**src/rtl/linebuffer_window9_if.sv**
```systemverilog
// Pixel stream in, 9x9 window out, for linebuffer_window9.
// LB_POS_EN adds win_row/win_col to the window side.
interface linebuffer_window9_if;
  logic       pix_valid;
  logic [6:0] pix_in;
  logic       sof;
  logic [6:0] xarray [81];
  logic       win_valid;
  logic       frame_done;
`ifdef LB_POS_EN
  logic [7:0] win_row;
  logic [7:0] win_col;
`endif

  modport master (
    output pix_valid,
    output pix_in,
    output sof,
    input  xarray,
    input  win_valid,
`ifdef LB_POS_EN
    input  win_row,
    input  win_col,
`endif
    input  frame_done
  );

  modport slave (
    input  pix_valid,
    input  pix_in,
    input  sof,
    output xarray,
    output win_valid,
`ifdef LB_POS_EN
    output win_row,
    output win_col,
`endif
    output frame_done
  );
endinterface

```
**src/rtl/linebuffer_window9.sv**
```systemverilog
// 8-line buffer plus 9x9 sliding window over a raster pixel stream.
// Define LB_POS_EN to add win_row/win_col coordinates of the newest pixel.
module linebuffer_window9 #(
  parameter int IMG_W = 28,
  parameter int IMG_H = 28
) (
  input  logic clk,
  input  logic reset,
  linebuffer_window9_if.slave bus
);
  localparam int CW = $clog2(IMG_W);
  localparam int RW = $clog2(IMG_H);

  typedef enum logic {
    FILL,
    STREAM
  } state_e;

  state_e        state_q, state_d;
  logic [CW-1:0] col_q, col_d;
  logic [RW-1:0] row_q, row_d;
  logic [CW-1:0] ec;
  logic [RW-1:0] er;
  logic          acc;
  logic          eol;
  logic          eof;
  logic          win_valid_q, win_valid_d;
  logic          frame_done_q, frame_done_d;

  logic [6:0] mem_q [8][IMG_W];
  logic [6:0] colv [9];
  logic [6:0] win_q [81];

`ifdef LB_POS_EN
  logic [7:0] win_row_q;
  logic [7:0] win_col_q;
`endif

  // sof forces the accepted pixel to (0,0)
  always_comb begin
    acc = bus.pix_valid;
    ec  = bus.sof ? '0 : col_q;
    er  = bus.sof ? '0 : row_q;
    eol = (ec == CW'(IMG_W - 1));
    eof = eol && (er == RW'(IMG_H - 1));
  end

  always_comb begin
    state_d      = state_q;
    col_d        = col_q;
    row_d        = row_q;
    win_valid_d  = 1'b0;
    frame_done_d = 1'b0;
    if (acc) begin
      col_d = eol ? '0 : ec + 1'b1;
      if (eof) begin
        row_d = '0;
      end else if (eol) begin
        row_d = er + 1'b1;
      end else begin
        row_d = er;
      end
      win_valid_d = (state_q == STREAM) &&
                    !bus.sof &&
                    (ec >= CW'(8));
      frame_done_d = eof;
      unique case (state_q)
        FILL: begin
          if (eol && er == RW'(7)) begin
            state_d = STREAM;
          end
        end
        STREAM: begin
          if (eof || bus.sof) begin
            state_d = FILL;
          end
        end
        default: state_d = FILL;
      endcase
    end
  end

  always_ff @(posedge clk) begin
    if (reset) begin
      state_q      <= FILL;
      col_q        <= '0;
      row_q        <= '0;
      win_valid_q  <= 1'b0;
      frame_done_q <= 1'b0;
    end else begin
      state_q      <= state_d;
      col_q        <= col_d;
      row_q        <= row_d;
      win_valid_q  <= win_valid_d;
      frame_done_q <= frame_done_d;
    end
  end

  always_comb begin
    for (int l = 0; l < 8; l++) begin
      colv[l] = mem_q[l][ec];
    end
    colv[8] = bus.pix_in;
  end

  // line memories have no reset; stale lines are hidden by the counters
  always_ff @(posedge clk) begin
    if (!reset && acc) begin
      for (int l = 0; l < 7; l++) begin
        mem_q[l][ec] <= mem_q[l+1][ec];
      end
      mem_q[7][ec] <= bus.pix_in;
    end
  end

  always_ff @(posedge clk) begin
    if (reset) begin
      for (int k = 0; k < 81; k++) begin
        win_q[k] <= '0;
      end
    end else if (acc) begin
      for (int k = 0; k < 81; k++) begin
        if ((k % 9) == 8) begin
          win_q[k] <= colv[k/9];
        end else begin
          win_q[k] <= win_q[k+1];
        end
      end
    end
  end

`ifdef LB_POS_EN
  always_ff @(posedge clk) begin
    if (reset) begin
      win_row_q <= '0;
      win_col_q <= '0;
    end else if (win_valid_d) begin
      win_row_q <= 8'(er);
      win_col_q <= 8'(ec);
    end
  end

  assign bus.win_row = win_row_q;
  assign bus.win_col = win_col_q;
`endif

  assign bus.xarray     = win_q;
  assign bus.win_valid  = win_valid_q;
  assign bus.frame_done = frame_done_q;
endmodule
```
**src/flat_wrapper.sv**
```systemverilog
// flat-port wrapper written by rule: the top's interface ports become plain ports
module linebuffer_window9_flat 
#(
  parameter int IMG_W = 28,
  parameter int IMG_H = 28
)
  (clk, reset, bus_pix_valid, bus_pix_in, bus_sof, bus_xarray, bus_win_valid, bus_frame_done);
  linebuffer_window9_if bus_i ();
  input  logic clk;
  input  logic reset;
  input wire logic [$bits(bus_i.pix_valid)-1:0] bus_pix_valid;
  input wire logic [$bits(bus_i.pix_in)-1:0] bus_pix_in;
  input wire logic [$bits(bus_i.sof)-1:0] bus_sof;
  output wire logic [$bits(bus_i.xarray)-1:0] bus_xarray;
  output wire logic [$bits(bus_i.win_valid)-1:0] bus_win_valid;
  output wire logic [$bits(bus_i.frame_done)-1:0] bus_frame_done;
  assign bus_i.pix_valid = bus_pix_valid;
  assign bus_i.pix_in = bus_pix_in;
  assign bus_i.sof = bus_sof;
  assign bus_xarray = {>>{bus_i.xarray}};
  assign bus_win_valid = bus_i.win_valid;
  assign bus_frame_done = bus_i.frame_done;
  linebuffer_window9 #(.IMG_W(IMG_W), .IMG_H(IMG_H)) u_core (.clk(clk), .reset(reset), .bus(bus_i));
endmodule
```
**config.mk**
```make
export PLATFORM = asap7
export DESIGN_NAME = linebuffer_window9_flat
export DESIGN_NICKNAME = d
export VERILOG_FILES = /design/src/rtl/linebuffer_window9_if.sv /design/src/rtl/linebuffer_window9.sv /design/src/flat_wrapper.sv
export SDC_FILE = /design/constraint.sdc
export NUM_CORES = 2
export LEC_CHECK = 0
export BUFFER_PORTS_ARGS = -buffer_cell BUFx3_ASAP7_75t_R
export CAP_MARGIN = 20
export CORE_AREA = 1 1 51 51.2
export CORNER = TC
export CTS_BUF_LIST = BUFx16f_ASAP7_75t_R
export DETAILED_ROUTE_END_ITERATION = 7
export DIE_AREA = 0 0 52 52.2
export PLACE_DENSITY_LB_ADDON = 0.08
export RECOVER_POWER = 100
export SETUP_SLACK_MARGIN = 40.0
export SYNTH_ARGS = -nofsm -noshare
export SYNTH_HDL_FRONTEND = slang
export SYNTH_SLANG_ARGS = --single-unit
```
**constraint.sdc**
```tcl
# times in ps, capacitances in fF
create_clock -name clk -period 360 [get_ports clk]
set_clock_uncertainty 15 [all_clocks]
set_input_delay 54 -clock clk [delete_from_list [all_inputs] [get_ports clk]]
set_output_delay 54 -clock clk [all_outputs]
set_load 1 [all_outputs]
```
Word level (Yosys, flattened, before mapping)
Memory sizes are Yosys's and may differ from the RTL's.
Index checks and enable logic that the tools add are counted.
Widths: inputs -> output; s select.
{"block": "totals", "reg_bits": 580, "ram_bits": 1568, "wordCells": 144, "n_memories": 1}
{"block": "op_classes", "n_addsub": 2, "magnitude_cmp": 3, "eq_ne": 3, "mux": 36, "bitwise_logic": 3, "reduce_logical": 10}
{"name": "u_core.mem_q", "depth": 8, "width": 196, "read_ports": 8, "rd_clocked_by_memory_dff": 0, "wr": 8, "line_no": "linebuffer_window9.sv:30", "text": "logic [6:0] mem_q [8][IMG_W];"}
{"cell": "$bmux 7 s5", "count": 8}
{"cell": "$mux 196", "count": 1}
{"cell": "$mux 7", "count": 17}
{"cell": "$demux 7 s5", "count": 1}
{"cell": "$mux 5", "count": 5}
{"cell": "$add 5x1->5 const B", "count": 2}
{"cell": "$eq 5x5->1 const B", "count": 2}
{"cell": "$ge 6x6->1 const B", "count": 1}
{"cell": "$logic_and 1x1->1", "count": 6}
{"cell": "$lt 6x1->1 const B", "count": 1}
{"cell": "$not 5->6", "count": 1}
{"cell": "$eq 5x3->1 const B", "count": 1}
{"cell": "$ge 5x4->1 const B", "count": 1}
{"cell": "$mux 1", "count": 3}
{"cell": "$logic_not 1->1", "count": 2}
{"cell": "$not 1->1", "count": 2}
{"cell": "$pmux 1 s2", "count": 1}
{"cell": "$reduce_or 2->1", "count": 1}
{"cell": "$logic_or 1x1->1", "count": 1}

Logic depth before layout (Yosys ltp)
{"block": "depth", "ltp_word": 7, "mapped_depth": 12, "depth_no_buf": 6}

Least setup slack after synthesis
Ideal clock, no wire load.
{"block": "synth_timing", "path_type": "reg-to-reg", "startpoint": "register u_core.col_q[1]", "endpoint": "memory u_core.mem_q[2][126] (netlist bit)", "setup_time_ps": 18.0, "arrival_ps": 351.4, "t_required_ps": 327.0, "setup_slack_ps": -24.4, "stages_incl_launch_ff": 12, "path_cell_list": "DFFHQNx1 BUFx3 NOR2x2 BUFx3 BUFx2 AOI211x1 OAI21x1 OA211x2 AOI22x1 BUFx3 BUFx3 OA21x2"}
{"item": "from (decl)", "line_no": "linebuffer_window9.sv:20", "text": "logic [CW-1:0] col_q, col_d;"}
{"item": "from (signal assigned)", "line_no": "linebuffer_window9.sv:92", "text": "col_q <= col_d;"}
{"item": "to (decl)", "line_no": "linebuffer_window9.sv:30"}

==> out/qor.csv <==
metric,value,unit
syn nets,10416,
Worst-path clk slew,19,ps
CTS tree,built,
vias per inst,8.599,
"Distinct cells, synth",41,
worst-path maximum fanout,36,
Post-Route WL,38.46,mm
Overflow after GRT,0,
Post-DP HPWL,26.10,mm
PortBufs,579,
endpoints failing hold,0,
layout cell share with drive strength beyond 1,33.75,%
Worst EP required,428,ps
GRT Total Usage,16.05,%
Post-Syn Area,1368,µm²
Detail Route Antenna Nets,0,
"commonest cells after routing, fill and taps aside","DFFHQNx1, AO21x1, NOR2x1, INVx1, NAND2x1",
Wirelength per Cell,3.312,µm
clock sink count,2148,
Non-Filler Instances,11613,
vias in the first global route,84251,
VDD IR max,5.931,mV
synthesis-to-layout area growth,10.47,%
largest net degree at the start of global routing,169,
DRC,0,
Worst setup EP type,flip-flop,
register area share after synthesis,45.78,%
Starting DRT DRC Count,2936,
H-tree depth,3,
adder-cell share of the synthesized area,0,%
startpoint class of the critical path,flip-flop,
final setup TNS,-120889,ps
maxcap violations,1,
total number of vias,99856,
Syn Inst Count,10405,
min Tclk post-route,460.3,ps
row count,185,
Critical Path Max Stage Delay,84,ps
endpoints failing setup,1809,
CP max stage cell,DFFHQNx3,
CTS buffer count,114,
global placement routability congestion,0.6053,
Final #Nets,11067,
CP arrival,529,ps
DR pass1 iterations,5,
min-delay src,bus_pix_in[5],
CP top delay family,compound AO/OA/AOI/OAI gates,
I/O pin count,580,
first-pass GRT wire length,53.62,mm
violated checks,"capacitance limit, slew limit, setup timing",
Synth warnings,1,
antenna diode count,0,
Vert. Die Dim,52.20,µm
Hold Crit Class,in2reg,
complex-gate fraction of the synthesized area,26.69,%
Worst-Margin Slew,463.9,ps
leakage power,1589,nW
CP cell instances,"BUFx12f, BUFx6f, BUFx12f, AND2x4, AO21x1, OA21x2, AO221x1, AOI22x1, BUFx10, OA21x2",
Simple-Gate Fraction of Synth Area,18.28,%
main combinational cell family by area after synthesis,compound AO/OA/AOI/OAI gates,
Clock Tree Root,BUFx16f,
XOR/XNOR Fraction of Synth Area,0.01172,%
"leading cell type in the layout, fill and taps excluded",DFFHQNx1,
Hold EP,u_core.mem_q[3][250]$_DFFE_PP_,
WS Path Type,reg2reg,
worst skew pair latency,120,ps
RSZ-0062 raised after global routing,true,
R2R setup slack,-100,ps
synthesis-stage register bit count,2148,
R2R Path End,u_core.mem_q[0][299]$_DFFE_PP_,
Die ar.,2714,µm²
core area,2495,µm²
die width,52,µm
Syn Area/Cell,0.1315,µm²
Hold Path Cell Cnt,3,
Max Root-Sink Buffers,3,
crit share post-route,127.8,%
Worst Path Buf+Inv,4,
Starting Density,54.84,%
Max Freq,2173,MHz
Max Slew Vio Count,556,
Max-Slew Margin vs Limit,-44.97,%
final worst slack,-100.3,ps
status,finished with violations,
P per Cell Area,10080,nW/µm²
Worst R2R Start,u_core.col_q[0]$_SDFFE_PP0P_,
placed cell count,11289,
path depth of the worst reg2reg path,10,
==> per-stage QoR <==
| stage | hold slack (ps) | total power (W) | cell area (µm²) | utilization (%) | setup WS, ps |
|---|---|---|---|---|---|
| after floorplan | 47.10 | 0.009742 | 1371 | - | -6.730 |
| after global placement | 49.29 | 0.01036 | 1455 | 58.30 | -78.21 |
| after detailed placement | 49.33 | 0.01037 | 1455 | 58.30 | -77.09 |
| after CTS | 4.206 | 0.01520 | 1513 | 60.63 | -69.05 |
| after global routing | 13.64 | 0.01551 | 1511 | 60.58 | -96.01 |
| final | 19.56 | 0.01523 | 1511 | 60.58 | -100.3 |
==> layout make-up <==
| class | instances | area (µm²) |
|---|---|---|
| Sequential cell | 2148 | 626.4 |
| Clock inverter | 88 | 5.949 |
| Timing Repair Buffer | 1571 | 166.6 |
| Multi-Input combinational cell | 6239 | 616.4 |
| Inverter | 982 | 43.36 |
| Fill cell | 12941 | 983.5 |
| Tap cell | 463 | 13.50 |
| Clock buffer | 122 | 39.13 |
==> power by group <==
group | switching [W] | internal (W) | leakage, nW
registers | 0.000237 | 0.00753 | 468
clock network | 0.00256 | 0.00240 | 68.0
logic | 0.00132 | 0.00118 | 1050
total | 0.00412 | 0.0111 | 1590
==> per-layer routing <==
layer / global-route usage (%) / routed length (µm) / share of wire, %
M2: 39.52 / 14240 / 37
M3: 31.92 / 17980 / 47
M4: 4.417 / 5374 / 14
M5: 2.536 / 845 / 2.2
M6: 0 / 5 / 0.013
M7: 0.03852 / 10 / 0.026
==> worst max path at each step <==
stage                                       from  cells past startpoint                        endpoint
floorplan           u_core.col_q[1]$_SDFFE_PP0P_                      9  u_core.mem_q[2][226]$_DFFE_PP_
global placement                         bus_sof                      9   u_core.mem_q[0][75]$_DFFE_PP_
detailed placement                       bus_sof                      9   u_core.mem_q[2][74]$_DFFE_PP_
CTS                 u_core.col_q[0]$_SDFFE_PP0P_                     10   u_core.mem_q[1][14]$_DFFE_PP_
global route        u_core.col_q[0]$_SDFFE_PP0P_                     12  u_core.mem_q[0][200]$_DFFE_PP_
finish              u_core.col_q[0]$_SDFFE_PP0P_                     10  u_core.mem_q[0][299]$_DFFE_PP_
==> state kept, by name, summed over array words and instances, names as in the netlist <==
signal and flops:
u_core.state_q 1, u_core.row_q 5, u_core.bus.frame_done 1, u_core.mem_q 1568, u_core.bus.xarray 567, u_core.col_q 5, u_core.bus.win_valid 1
==> what timing repair did <==
| action | 4_1_cts | 5_1_grt |
|---|---|---|
| setup endpoints to repair | 1636 | 1635 |
| hold endpoints to repair | 206 | 0 |
| pin swaps | 52 | 49 |
| setup buffers | 26 | 22 |
| gates resized for setup | 136 | 89 |
| gates cloned | 16 | 22 |
| hold buffers | 28 | 0 |
==> worst reg2reg max path, delay by kind of cell (launching register included) <==
| kind | cells | stage delay (ps) |
|---|---|---|
| compound gates | 5 | 162 |
| buf+inv | 4 | 110 |
| flops | 1 | 84 |
| simple gates | 1 | 58 |
==> Yosys cell counts (all sizes together) <==
library cell | n | area (µm²)
OA211 | 850 | 99.14
AO21 | 1604 | 142.1
AO211 | 18 | 4.199
AO22 | 14 | 1.837
OAI22 | 53 | 7.727
OR2 | 74 | 6.474
OAI21 | 91 | 10.61
AO221 | 72 | 10.50
AND2 | 420 | 36.74
NOR2 | 1161 | 101.8
AND4 | 12 | 1.225
OR5 | 2 | 0.2333
OR3 | 190 | 16.64
OA31 | 36 | 7.873
BUF | 1037 | 83.46
DFFHQN | 2148 | 626.4
OA222 | 50 | 8.748
OR4 | 14 | 1.429
AO222 | 6 | 1.050
AOI221 | 6 | 1.225
XNOR2 | 1 | 0.1604
OA22 | 51 | 7.436
INV | 982 | 42.97
OA33 | 30 | 4.374
AOI22 | 18 | 2.624
AO32 | 165 | 19.25
AND3 | 24 | 2.100
NOR3 | 24 | 3.849
NAND2 | 909 | 79.64
AOI211 | 18 | 3.149
AOI21 | 8 | 0.9331
OA21 | 317 | 32.35
==> kinds of logic (layout without fill, tap and decap cells) <==
kind of cell	count (synthesis)	count (layout)
AND/OR/NAND/NOR	2830	2831
AO/OA/AOI/OAI	3407	3407
flip-flops	2148	2148
buffers and inverters	2019	2763
XOR/XNOR	1	1
No activity file was read; power rests on OpenSTA's default activity.
